==> src/rtl/jesd204b_tx_data_path_if.sv <==
// User-side sample stream into the JESD204B TX data path: word, valid, ready.
interface jesd204b_tx_data_path_if #(
  parameter int unsigned DATA_WIDTH = 32
) ();
  logic [DATA_WIDTH-1:0] data_i;
  logic                  data_valid_i;
  logic                  data_ready_o;

  modport master (output data_i, output data_valid_i, input data_ready_o);
  modport slave  (input data_i, input data_valid_i, output data_ready_o);
endinterface

==> src/rtl/jesd204b_tx_data_path.sv <==
// JESD204B TX link layer: CGS while SYNC~ low, LMFC-aligned ILAS, then user data.
// Optional payload scrambler (1+x^14+x^15) enabled by defining JESD_TX_SCRAMBLE_EN.
module jesd204b_tx_data_path #(
  parameter int unsigned PARALLEL_OCTETS  = 4,
  parameter int unsigned DATA_WIDTH       = 32,
  parameter int unsigned OCTETS_PER_MF    = 128,
  parameter int unsigned ILAS_MULTIFRAMES = 4
) (
  input  logic                       clk_i,
  input  logic                       rst_ni,
  input  logic                       sync_ni,
  input  logic [111:0]               cfg_i,
  jesd204b_tx_data_path_if.slave     s_if,
  output logic [DATA_WIDTH-1:0]      gtx_data_o,
  output logic [PARALLEL_OCTETS-1:0] gtx_charisk_o,
  output logic                       lmfc_o,
  output logic [1:0]                 state_o,
  output logic                       underflow_o
);

  localparam int unsigned WPM   = OCTETS_PER_MF / PARALLEL_OCTETS;
  localparam int unsigned CNT_W = (WPM > 1) ? $clog2(WPM) : 1;
  localparam int unsigned MF_W  = $clog2(ILAS_MULTIFRAMES);
  localparam int unsigned WK_W  = PARALLEL_OCTETS + DATA_WIDTH;
  localparam logic [DATA_WIDTH-1:0]      K_WORD = {PARALLEL_OCTETS{8'hBC}};
  localparam logic [PARALLEL_OCTETS-1:0] K_ALL  = {PARALLEL_OCTETS{1'b1}};

  typedef enum logic [1:0] {
    ST_CGS  = 2'd0,
    ST_ILAS = 2'd1,
    ST_DATA = 2'd2
  } state_t;

  // ILAS word for word slot widx; returns {charisk, data}
  function automatic logic [WK_W-1:0] ilas_word(input logic mf_is_1,
                                                input logic [CNT_W-1:0] widx,
                                                input logic [111:0] cfg);
    logic [DATA_WIDTH-1:0]      d;
    logic [PARALLEL_OCTETS-1:0] k;
    int unsigned                j;
    d = '0;
    k = '0;
    for (int unsigned p = 0; p < PARALLEL_OCTETS; p++) begin
      j = 32'(widx) * PARALLEL_OCTETS + p;
      d[8*p +: 8] = 8'(j);
      if (j == 0) begin
        d[8*p +: 8] = 8'h1C;
        k[p]        = 1'b1;
      end else if (j == OCTETS_PER_MF - 1) begin
        d[8*p +: 8] = 8'h7C;
        k[p]        = 1'b1;
      end else if (mf_is_1 && j == 1) begin
        d[8*p +: 8] = 8'h9C;
        k[p]        = 1'b1;
      end else if (mf_is_1 && j >= 2 && j <= 15) begin
        d[8*p +: 8] = cfg[8*(j-2) +: 8];
      end
    end
    return {k, d};
  endfunction

`ifdef JESD_TX_SCRAMBLE_EN
  // Serial scrambler over a word, octet 0 first, MSB first; returns {state, data}
  function automatic logic [15+DATA_WIDTH-1:0] scramble(input logic [14:0] s_in,
                                                        input logic [DATA_WIDTH-1:0] d);
    logic [14:0]           s;
    logic [DATA_WIDTH-1:0] o;
    logic                  b;
    s = s_in;
    o = '0;
    for (int p = 0; p < int'(PARALLEL_OCTETS); p++) begin
      for (int i = 7; i >= 0; i--) begin
        b          = d[8*p+i] ^ s[13] ^ s[14];
        o[8*p+i]   = b;
        s          = {s[13:0], b};
      end
    end
    return {s, o};
  endfunction
`endif

  state_t                     r_state;
  logic [CNT_W-1:0]           r_cnt;
  logic [MF_W-1:0]            r_mf;
  logic [111:0]               r_cfg;
  logic [DATA_WIDTH-1:0]      r_data;
  logic [PARALLEL_OCTETS-1:0] r_k;
  logic                       r_lmfc;
  logic                       r_ready;
  logic                       r_uf;
`ifdef JESD_TX_SCRAMBLE_EN
  logic [14:0]                r_scr;
  logic [14:0]                w_scr_nxt;
`endif

  logic [CNT_W-1:0]           w_cnt_nxt;
  logic [MF_W-1:0]            w_mf_nxt;
  logic                       w_ilas_last;
  logic [DATA_WIDTH-1:0]      w_ilas_data;
  logic [PARALLEL_OCTETS-1:0] w_ilas_k;
  logic                       w_accept;
  logic [DATA_WIDTH-1:0]      w_payload;
  logic [DATA_WIDTH-1:0]      w_tx;

  // Next LMFC position and ILAS word; content always targets the next slot
  always_comb begin
    w_cnt_nxt   = (r_cnt == CNT_W'(WPM - 1)) ? '0 : r_cnt + CNT_W'(1);
    w_mf_nxt    = (w_cnt_nxt == '0) ? r_mf + MF_W'(1) : r_mf;
    w_ilas_last = (w_mf_nxt == MF_W'(ILAS_MULTIFRAMES - 1)) &&
                  (w_cnt_nxt == CNT_W'(WPM - 1));
    {w_ilas_k, w_ilas_data} = ilas_word((r_state == ST_ILAS) && (w_mf_nxt == MF_W'(1)),
                                        w_cnt_nxt, r_cfg);
    w_accept  = r_ready & s_if.data_valid_i;
    w_payload = w_accept ? s_if.data_i : '0;
`ifdef JESD_TX_SCRAMBLE_EN
    {w_scr_nxt, w_tx} = scramble(r_scr, w_payload);
`else
    w_tx = w_payload;
`endif
  end

  always_ff @(posedge clk_i or negedge rst_ni) begin
    if (!rst_ni) begin
      r_state <= ST_CGS;
      r_cnt   <= '0;
      r_mf    <= '0;
      r_cfg   <= '0;
      r_data  <= K_WORD;
      r_k     <= K_ALL;
      r_lmfc  <= 1'b0;
      r_ready <= 1'b0;
      r_uf    <= 1'b0;
`ifdef JESD_TX_SCRAMBLE_EN
      r_scr   <= 15'h7FFF;
`endif
    end else begin
      r_cnt  <= w_cnt_nxt;
      r_lmfc <= (w_cnt_nxt == '0);
      case (r_state)
        ST_CGS: begin
          r_ready <= 1'b0;
          if (sync_ni && w_cnt_nxt == '0) begin
            r_state <= ST_ILAS;
            r_mf    <= '0;
            r_cfg   <= cfg_i;
            r_data  <= w_ilas_data;
            r_k     <= w_ilas_k;
          end else begin
            r_data <= K_WORD;
            r_k    <= K_ALL;
          end
        end
        ST_ILAS: begin
          if (!sync_ni) begin
            r_state <= ST_CGS;
            r_data  <= K_WORD;
            r_k     <= K_ALL;
            r_ready <= 1'b0;
            r_uf    <= 1'b0;
          end else begin
            r_mf   <= w_mf_nxt;
            r_data <= w_ilas_data;
            r_k    <= w_ilas_k;
            // Ready is raised alongside the final /A/ so data starts on the LMFC
            if (w_ilas_last) begin
              r_state <= ST_DATA;
              r_ready <= 1'b1;
`ifdef JESD_TX_SCRAMBLE_EN
              r_scr   <= 15'h7FFF;
`endif
            end
          end
        end
        ST_DATA: begin
          if (!sync_ni) begin
            r_state <= ST_CGS;
            r_data  <= K_WORD;
            r_k     <= K_ALL;
            r_ready <= 1'b0;
            r_uf    <= 1'b0;
          end else begin
            r_data <= w_tx;
            r_k    <= '0;
            if (!w_accept) r_uf <= 1'b1;
`ifdef JESD_TX_SCRAMBLE_EN
            r_scr  <= w_scr_nxt;
`endif
          end
        end
        default: begin
          r_state <= ST_CGS;
          r_data  <= K_WORD;
          r_k     <= K_ALL;
          r_ready <= 1'b0;
          r_uf    <= 1'b0;
        end
      endcase
    end
  end

  assign gtx_data_o        = r_data;
  assign gtx_charisk_o     = r_k;
  assign lmfc_o            = r_lmfc;
  assign state_o           = r_state;
  assign underflow_o       = r_uf;
  assign s_if.data_ready_o = r_ready;

endmodule

==> src/flat_wrapper.sv <==
// flat-port wrapper written by rule: the top's interface ports become plain ports
module jesd204b_tx_data_path_flat 
#(
  parameter int unsigned PARALLEL_OCTETS  = 4,
  parameter int unsigned DATA_WIDTH       = 32,
  parameter int unsigned OCTETS_PER_MF    = 128,
  parameter int unsigned ILAS_MULTIFRAMES = 4
)
  (clk_i, rst_ni, sync_ni, cfg_i, gtx_data_o, gtx_charisk_o, lmfc_o, state_o, underflow_o, s_if_data_i, s_if_data_valid_i, s_if_data_ready_o);
  jesd204b_tx_data_path_if #(.DATA_WIDTH(DATA_WIDTH)) s_if_i ();
  input  logic clk_i;
  input  logic rst_ni;
  input  logic sync_ni;
  input  logic [111:0] cfg_i;
  output logic [DATA_WIDTH-1:0] gtx_data_o;
  output logic [PARALLEL_OCTETS-1:0] gtx_charisk_o;
  output logic lmfc_o;
  output logic [1:0] state_o;
  output logic underflow_o;
  input wire logic [$bits(s_if_i.data_i)-1:0] s_if_data_i;
  input wire logic [$bits(s_if_i.data_valid_i)-1:0] s_if_data_valid_i;
  output wire logic [$bits(s_if_i.data_ready_o)-1:0] s_if_data_ready_o;
  assign s_if_i.data_i = s_if_data_i;
  assign s_if_i.data_valid_i = s_if_data_valid_i;
  assign s_if_data_ready_o = s_if_i.data_ready_o;
  jesd204b_tx_data_path #(.PARALLEL_OCTETS(PARALLEL_OCTETS), .DATA_WIDTH(DATA_WIDTH), .OCTETS_PER_MF(OCTETS_PER_MF), .ILAS_MULTIFRAMES(ILAS_MULTIFRAMES)) u_core (.clk_i(clk_i), .rst_ni(rst_ni), .sync_ni(sync_ni), .cfg_i(cfg_i), .s_if(s_if_i), .gtx_data_o(gtx_data_o), .gtx_charisk_o(gtx_charisk_o), .lmfc_o(lmfc_o), .state_o(state_o), .underflow_o(underflow_o));
endmodule
==> config.mk <==
export PLATFORM = asap7
export DESIGN_NAME = jesd204b_tx_data_path_flat
export DESIGN_NICKNAME = d
export VERILOG_FILES = /design/src/rtl/jesd204b_tx_data_path_if.sv /design/src/rtl/jesd204b_tx_data_path.sv /design/src/flat_wrapper.sv
export SDC_FILE = /design/constraint.sdc
export NUM_CORES = 1
export LEC_CHECK = 0
export BUFFER_PORTS_ARGS = -buffer_cell BUFx2_ASAP7_75t_R
export CORE_ASPECT_RATIO = 1.75
export CORE_UTILIZATION = 56
export CORNER = WC
export DETAILED_ROUTE_END_ITERATION = 6
export MAX_ROUTING_LAYER = M5
export PLACE_DENSITY = 0.93
export SYNTH_ARGS = -nofsm -noshare
export SYNTH_HDL_FRONTEND = slang
export SYNTH_SLANG_ARGS = --single-unit
export TNS_END_PERCENT = 1
==> constraint.sdc <==
# times in ps, capacitances in fF
create_clock -name clk_i -period 565 [get_ports clk_i]
set_input_delay 56.5 -clock clk_i [delete_from_list [all_inputs] [get_ports clk_i]]
set_output_delay 56.5 -clock clk_i [all_outputs]
set_load 3 [all_outputs]
==> out/metrics.yaml, run 1 <==
status: "complete, no violations"
port_buffers: 188
tns_ps: 0
timing.final.crit_share: 0.955
h-tree-depth: 4
cp.arrival_ps: 657
place_congestion: 0.637
syn_area_per_cell_um2: 0.143
clock_latency_ps: 130
place_area_um2: 143
slew-limit-headroom: 0.405
die_y_um: 21.5
grt_first_pass_wirelength_mm: 5.36
nNetsFinal: 1578
wl_m2_um: 930
grt_pass1_vias: 10300
wl_per_cell_um: 2.19
cts_made_buffers: 17
cts.path.max_buffers: 2
die_w_um: 13.1
cts_num_sinks: 160
ys_top_cells_by_area: "DFFASRHQNx1 50%, NAND2x1 8.4%, AO21x1 8.3%"
synthesis.area_um2: 121
finalMaxSlewViolations: 0
worstMarginPinSlew_ps: 191
drive_above_1_share: 0.489
post-route-min-period_ps: 540
yosysSeqAreaShare: 0.500
synth_cell_types: 35
overflow: 0
holdPathStages: 3
timing.rr.start: "u_core.r_cnt[1]$_DFF_PN0_"
clk_pin_slew_worst_paths_ps: 27
start_util: 0.571
r2r-end: "u_core.gtx_data_o[17]$_DFF_PN0_"
r2r_cells: 6
total_power_w: 0.000545
fmax_mhz: 1850
viasPerCell: 6.71
endpoint_kind: "register"
rsz0062_at_grt: "no"
fillerInstances: 829
final_area_um2: 168
mostFrequentLayoutCell: "BUFx2"
hp-start: "s_if_data_i[3]"
hold_end: "u_core.gtx_data_o[3]$_DFF_PN1_"
grt_max_degree: 61
criticalPathCategory: "reg -> reg"
skew_ps: 8.86
core-area_um2: 212
reg2reg_slack_ps: 25
leakage_nw: 1800
synth_seq_cells: 160
area_delta_synth_final_pct: 38.7
hold_path_class: "in -> reg"
synth_top_area_share: 0.500
die-area_um2: 282
dp_hpwl_mm: 2.17
num_vias: 10600
rows: 71
boundaryPins: 189
ant_nets: 0
syn_inst: 848
drc_errors: 0
hold_violations: 0
peakVddDrop_v: 0.00317
layout_common_cells: "455 x BUFx2, 160 x DFFASRHQNx1, 160 x TIEHIx1, 116 x NAND2x1, 115 x AO21x1"
grt_usage: 0.196
synth_area_leader_cell: "DFFASRHQNx1"
wl_m3_mm: 1.89
setup_violations: 0
cts_root_buf: "BUFx4"
whs_ps: 4.99
ys_warn_count: 1
firstDrtPassIters: 4
crit_fanout: 9
worst_setup_path_start_kind: "register"
drtIter0Drc: 263
antenna_cells: 0
wl_m4_um: 402
cts_tree: "done"
detail_route.wirelength_mm: 3.47
crit_required_ps: 683
cts_setup_buffers: 0
cap_violations: 0
power_density_nw_per_um2: 3240
kinds of logic (layout without fill, tap and decap cells):
| kind of cell | Yosys count | count (layout) | synth area share |
|---|---|---|---|
| DFF | 160 | 160 | 0.500 |
| other | 1 | 160 | 0.000361 |
| AOI/OAI and AO/OA | 272 | 272 | 0.227 |
| and+or+nand+nor | 253 | 253 | 0.186 |
| buffers and inverters | 155 | 591 | 0.0777 |
| xor gates and xnor gates | 6 | 6 | 0.00806 |
| adders and majority gates | 1 | 1 | 0.00108 |
final cells by class:
type / count / area (µm²) / share of cell area
clock inverters: 15 / 2.81 / 0.0167
clock buffers: 17 / 3.37 / 0.0200
well taps: 142 / 4.14 / 0.0246
multi-input cells: 532 / 51.1 / 0.304
repair buffers: 473 / 35.3 / 0.210
tie cells: 160 / 7.00 / 0.0416
flip-flops and latches: 160 / 60.7 / 0.361
inverters: 86 / 3.82 / 0.0227
sequential cells by signal (all words and copies together), names as in the netlist:
name / cells
u_core.gtx_charisk_o: 4
u_core.gtx_data_o: 32
u_core.lmfc_o: 1
u_core.r_cfg: 112
u_core.r_cnt: 5
u_core.r_mf: 2
u_core.s_if.data_ready_o: 1
u_core.state_o: 2
u_core.underflow_o: 1
cells in the mapped netlist:
| cell | count |
|---|---|
| AOI211x1 | 1 |
| BUFx4f | 8 |
| OA211x2 | 35 |
| AND5x1 | 4 |
| XOR2x2 | 1 |
| AND3x1 | 15 |
| BUFx6f | 2 |
| AO22x1 | 5 |
| NAND2x1 | 116 |
| NOR2x1 | 13 |
| OA21x2 | 84 |
| XNOR2x1 | 1 |
| OR2x2 | 6 |
| AO221x1 | 1 |
| DFFASRHQNx1 | 160 |
| MAJx2 | 1 |
| INVx1 | 84 |
| AND2x2 | 61 |
| AO21x1 | 115 |
| OR4x2 | 1 |
| OR3x1 | 28 |
| BUFx3 | 7 |
| NAND2x2 | 1 |
| OR5x1 | 3 |
| XNOR2x2 | 4 |
| AND4x1 | 5 |
| TIEHIx1 | 1 |
| AO211x2 | 1 |
| OAI22x1 | 2 |
| INVx2 | 2 |
| AOI21x1 | 4 |
| OA33x2 | 1 |
| OAI21x1 | 15 |
| AO32x1 | 8 |
| BUFx2 | 52 |
what timing repair did:
| action | CTS | global route |
|---|---|---|
| hold buffers | 254 | 1 |
| endpoints found under the setup margin | 0 | 3 |
| endpoints found under the hold margin | 200 | 1 |
per-stage QoR:
stage	worst slack (ps)	cells	utilization
finish	25.2	1585	0.793
global route	15.6	1585	0.793
CTS	7.79	1584	0.792
detailed placement	15.5	1298	0.675
global placement	22.6	1298	0.675
floorplan	55.4	1007	-
worst max-delay path, cell delays in order, from the launching register on:
cell         delay (ps)
DFFASRHQNx1         117
OR5x1               101
BUFx3                56
XNOR2x1              40
OR5x1               112
OR3x1                57
AO32x1               46
where the power goes:
group	total (W)	switching, W	internal [W]
logic	0.0000858	0.0000354	0.0000492
clock network	0.000235	0.000121	0.000114
registers	0.000224	0.00000773	0.000216
total	0.000545	0.000164	0.000379
routing by layer:
layer  vias to the layer above  GRT usage  part of all wire
M1                        3817          -                 -
M2                        5563      0.285              0.27
M3                        1065      0.337              0.54
M4                         191     0.0356              0.12
M5                           0     0.0749             0.073
M6                           0          -                 0
M7                           -          -                 0
how the worst max path moves through the flow:
stage	slack (ps)	to	start
6_report	25	u_core.gtx_data_o[17]$_DFF_PN0_	u_core.r_cnt[1]$_DFF_PN0_
3_3_place_gp	23	u_core.gtx_data_o[14]$_DFF_PN0_	u_core.r_cnt[1]$_DFF_PN0_
5_1_grt	16	u_core.gtx_data_o[12]$_DFF_PN1_	u_core.r_cnt[0]$_DFF_PN0_
4_1_cts	8	u_core.gtx_data_o[14]$_DFF_PN0_	u_core.r_cnt[1]$_DFF_PN0_
2_1_floorplan	55	u_core.gtx_data_o[17]$_DFF_PN0_	u_core.r_cnt[0]$_DFF_PN0_
3_5_place_dp	16	u_core.gtx_data_o[14]$_DFF_PN0_	u_core.r_cnt[1]$_DFF_PN0_
(Power assumes the default switching activity.)
==> run 2, diff against run 1 <==
ABC_AREA = 1   (was default)
CTS_CLUSTER_SIZE = 10   (was default)
==> out/metrics.yaml, run 2 <==
h-tree-depth: 4
yosysSeqAreaShare: 0.512
die_y_um: 21.2
die-area_um2: 276
ys_warn_count: 1
ys_top_cells_by_area: "DFFASRHQNx1 51%, NOR2x1 11%, AO21x1 9.5%"
yosys-top-cells-count: "160 x DFFASRHQNx1, 147 x NOR2x1, 129 x AO21x1"
cts_tree: "done"
dp_hpwl_mm: 2.12
synth_top_area_share: 0.512
cts.path.max_buffers: 2
fillerInstances: 734
cts_made_buffers: 17
place_area_um2: 142
drtIter0Drc: 301
port_buffers: 188
regMostFlops: "u_core.r_cfg"
leakage_nw: 1710
setup_violations: 0
area_delta_synth_final_pct: 42.2
synth_cell_types: 36
drc_errors: 0
clk_pin_slew_worst_paths_ps: 25
grt_pass1_vias: 10100
worst_setup_path_start_kind: "register"
post-route-min-period_ps: 565
syn_inst: 797
overflow: 0
criticalPathCategory: "reg -> reg"
endpoint_kind: "register"
hold_violations: 0
rsz0062_at_grt: "yes"
nNetsFinal: 1572
viasPerCell: 6.73
async_flop_share: 1.00
boundaryPins: 189
cap_violations: 0
wl_per_cell_um: 2.25
mostFrequentLayoutCell: "BUFx2"
cp.arrival_ps: 658
drive_above_1_share: 0.410
clock_latency_ps: 129
cts_num_sinks: 160
synth_area_leader_cell: "DFFASRHQNx1"
crit_required_ps: 658
fmax_mhz: 1770
dp_cells: 1265
detail_route.wirelength_mm: 3.55
finalMaxSlewViolations: 0
start_util: 0.572
layout_common_cells: "482 x BUFx2, 160 x DFFASRHQNx1, 160 x TIEHIx1, 147 x NOR2x1, 129 x AO21x1"
synthFlopType: "DFFASRHQNx1"
grt_first_pass_wirelength_mm: 5.41
total_power_w: 0.000564
largest_register_ffs: 112
synthesis.area_um2: 118
ant_nets: 0
slew-limit-headroom: 0.157
final_area_um2: 169
cts_root_buf: "BUFx4"
hold_path_class: "in -> reg"
skew_ps: 9.28
power_density_nw_per_um2: 3350
peakVddDrop_v: 0.00262
fin_util: 0.813
stdcell_count: 1577
rows: 70
crit_fanout: 84
num_vias: 10600
die_w_um: 13.0
synth.most_common_cell: "DFFASRHQNx1"
timing.final.crit_share: 0.999
status: "complete, no violations"
antenna_cells: 0
firstDrtPassIters: 4
core-area_um2: 207
place_congestion: 0.654
syn_area_per_cell_um2: 0.149
synth_seq_cells: 160
worstMarginPinSlew_ps: 270
grt_max_degree: 85
grt_usage: 0.204
-- run 2: final timing paths --
kind                                           startpoint                              end  slack, ps  cells after the start
setup reg to reg                u_core.r_cnt[0]$_DFF_PN0_    u_core.r_cfg[103]$_DFFE_PN0P_        0.4                      8
max in group asynchronous                          rst_ni     u_core.r_cfg[55]$_DFFE_PN0P_        399                      5
setup / recovery                u_core.r_cnt[0]$_DFF_PN0_    u_core.r_cfg[103]$_DFFE_PN0P_        0.4                      8
hold reg to reg            u_core.underflow_o$_DFFE_PN0P_   u_core.underflow_o$_DFFE_PN0P_         87                      1
min in group asynchronous                          rst_ni  u_core.gtx_data_o[29]$_DFF_PN1_         14                      4
hold / removal                             s_if_data_i[8]   u_core.gtx_data_o[8]$_DFF_PN0_          6                      5
-- run 2: cells by family after synthesis --
kind of cell | after synthesis | share of synthesized area
XOR/XNOR | 2 | 0.00271
other | 1 | 0.000369
flip-flops | 160 | 0.512
buffers and inverters | 146 | 0.0684
AO/OA/AOI/OAI | 260 | 0.235
AND/OR/NAND/NOR | 228 | 0.182
-- run 2: metal layers --
| metal | GRT usage | up-vias | wire length (µm) |
|---|---|---|---|
| M7 | - | - | 0 |
| M6 | - | 0 | 0 |
| M5 | 0.0592 | 0 | 203 |
| M4 | 0.0349 | 189 | 466 |
| M3 | 0.359 | 1171 | 1960 |
| M2 | 0.304 | 5534 | 918 |
| M1 | - | 3715 | - |
-- run 2: metrics by stage --
| step | TNS [ps] | worst slack (ps) | hold slack, ps |
|---|---|---|---|
| finish | 0 | 0.375 | 6.09 |
| detailed placement | 0 | 37.7 | 86.5 |
| global placement | 0 | 50.1 | 85.2 |
| floorplan | 0 | 54.8 | 13.7 |
| global route | -5.15 | -2.98 | 2.76 |
| CTS | 0 | 32.4 | -18.3 |
-- run 2: repair_timing --
action / in CTS / in global routing
hold endpoints to repair: 223 / 18
hold buffers: 260 / 17
endpoints found under the setup margin: 0 / 4
setup buffers: 0 / 3
-- run 2: area by class of cell --
type	instances	area [µm²]	share of cell area
flip-flops and latches	160	60.7	0.360
multi-input cells	490	49.7	0.295
repair buffers	495	36.9	0.219
tie cells	160	7.00	0.0415
inverters	100	4.40	0.0261
well taps	140	4.08	0.0242
clock buffers	21	4.05	0.0241
clock inverters	11	1.75	0.0104
-- run 2: critical path, stage by stage (launching register included) --
cell and delay, ps:
DFFASRHQNx1 104, NOR2x2 30, INVx1 67, NOR2x2 55, NAND2x2 38, NOR2x2 33
BUFx6f 62, NOR2x1 38, AO21x1 38
-- run 2: report_power, final --
part / internal [W] / switching (W)
combinational: 0.0000487 / 0.0000383
sequential: 0.000224 / 0.0000113
clock: 0.000126 / 0.000114
==> run 3, diff against run 2 <==
BUFFER_PORTS_ARGS = default   (was -buffer_cell BUFx2_ASAP7_75t_R)
CORE_UTILIZATION = 60   (was 56)
DONT_BUFFER_PORTS = 1   (was default)
PLACE_DENSITY = 0.89   (was 0.93)
clock period = 680 ps   (was 565 ps; I/O delays follow)
==> out/metrics.yaml, run 3 (synthesis gave the netlist of run 2 again) <==
crit_top_cell: "NOR2x1"
seqPwrFrac: 0.421
swShare: 0.286
firstDrtPassIters: 4
place_congestion: 0.657
die_w_um: 12.6
timing.final.crit_share: 1.01
crit_fanout: 25
crit_required_ps: 774
cts_made_buffers: 17
start_util: 0.610
endpoint_kind: "register"
nNetsFinal: 1506
status: "finished with violations"
cp.arrival_ps: 777
place_ws_ps: 30.9
path_buf_inv: 4
worstMarginPinSlew_ps: 262
clk_pin_slew_worst_paths_ps: 26
cp_top_family: "buffers and inverters"
violations: "setup timing"
startpoint: "u_core.r_cnt[0]$_DFF_PN0_"
crit_chain: "BUFx2 > INVx1 > NOR2x1 > INVx3 > NOR2x1 > NOR2x1 > OAI21x1 > OAI21x1 > BUFx2"
post-route-min-period_ps: 684
setup_violations: 2
viasPerCell: 7.04
timing.rr.start: "u_core.r_cnt[0]$_DFF_PN0_"
boundaryPins: 189
dp_cells: 1061
cap_violations: 0
port_buffers: 0
r2r_cells: 9
wl_per_cell_um: 2.42
overflow: 0
critical_path_cell_count: 9
layout_common_cells: "422 x BUFx2, 160 x DFFASRHQNx1, 160 x TIEHIx1, 147 x NOR2x1, 129 x AO21x1"
cts_root_buf: "BUFx4"
worst_setup_path_start_kind: "register"
power_density_nw_per_um2: 2850
grt_first_pass_wirelength_mm: 4.56
h-tree-depth: 4
cts.path.max_buffers: 2
drive_above_1_share: 0.382
rows: 68
peakVddDrop_v: 0.00168
total_power_w: 0.000465
largest_register_ffs: 112
criticalPathCategory: "reg -> reg"
cp_slowest_cell: "DFFASRHQNx1"
hp-start: "cfg_i[44]"
slew-limit-headroom: 0.181
antenna_cells: 0
finalWorstSetupSlack_ps: -3.62
mostFrequentLayoutCell: "BUFx2"
core-area_um2: 194
hold_violations: 0
leakage_nw: 1620
max_stage_delay_ps: 137
holdPathStages: 3
detail_route.wirelength_mm: 3.65
clockPowerShare: 0.419
die_y_um: 20.6
internal_power_w: 0.000331
die-area_um2: 260
fillerInstances: 684
cts_tree: "done"
regMostFlops: "u_core.r_cfg"
combPwrFrac: 0.160
cts_num_sinks: 160
dp_hpwl_mm: 1.94
grt_usage: 0.180
hold_path_class: "in -> reg"
p_sw_w: 0.000133
area_delta_synth_final_pct: 37.8
drtIter0Drc: 306
skew_ps: 10.7
ant_nets: 0
drc_errors: 0
clock_latency_ps: 129
finalMaxSlewViolations: 0
num_vias: 10600
fin_util: 0.840
stdcell_count: 1506
grt_max_degree: 161
grt_pass1_vias: 8387
fmax_mhz: 1460
==> run 3: cell count changes in the layout (fill, tap and decap cells not counted), sizes merged <==
| cell | change |
|---|---|
| CKINVDC | -3 |
| BUF | -66 |
| INV | +2 |
==> run 3: metal layers <==
layer	GRT usage	wire, µm
M5	0.0614	239
M4	0.0360	500
M3	0.300	1960
M7	-	0
M6	-	0
M2	0.279	942
==> run 3: per-stage QoR <==
step | cell area (µm²) | setup TNS (ps) | hold WS [ps]
after CTS | 148 | 0 | -54.4
after global routing | 163 | -14.5 | -1.47
after floorplan | 125 | 0 | 25.2
after global placement | 127 | 0 | 45.2
final | 163 | -6.13 | 2.94
after detailed placement | 127 | 0 | 44.4
==> run 3: power groups by stage <==
stage	Combinational, W	Sequential [W]	Clock, W
final	0.0000744	0.000196	0.000195
after CTS	0.0000533	0.000195	0.000190
after detailed placement	0.0000307	0.000199	0
after floorplan	0.0000284	0.000197	0
after global placement	0.0000303	0.000198	0
after global routing	0.0000769	0.000196	0.000199
==> run 3: repair_timing <==
item | in CTS | in global routing
setup buffers | 0 | 0
endpoints found under the setup margin | 0 | 93
endpoints found under the hold margin | 306 | 180
hold buffers | 219 | 193
==> run 3: layout make-up <==
type	count	area [µm²]	share of cell area
Clock buffer	21	4.10	0.0251
Clock inverter	10	0.948	0.00581
Inverter	100	4.43	0.0272
Multi-Input combinational cell	490	49.7	0.304
Sequential cell	160	60.7	0.372
Tap cell	136	3.97	0.0243
Tie cell	160	7.00	0.0429
Timing Repair Buffer	429	32.5	0.199
==> run 3: final timing paths <==
kind	end	slack (ps)
worst max register to register	u_core.gtx_data_o[24]$_DFF_PN0_	-4
worst max-delay path	u_core.gtx_data_o[24]$_DFF_PN0_	-4
worst min register to register	u_core.underflow_o$_DFFE_PN0P_	87
max in group asynchronous	u_core.gtx_data_o[11]$_DFF_PN1_	505
min in group asynchronous	u_core.gtx_data_o[0]$_DFF_PN0_	14
worst min-delay path	u_core.r_cfg[44]$_DFFE_PN0P_	3
==> run 3: worst reg2reg max path: stages (launching register included) <==
cell,delay (ps)
DFFASRHQNx1,137
BUFx2,65
INVx1,56
NOR2x1,93
INVx3,109
NOR2x1,73
NOR2x1,42
OAI21x1,28
OAI21x1,15
BUFx2,31
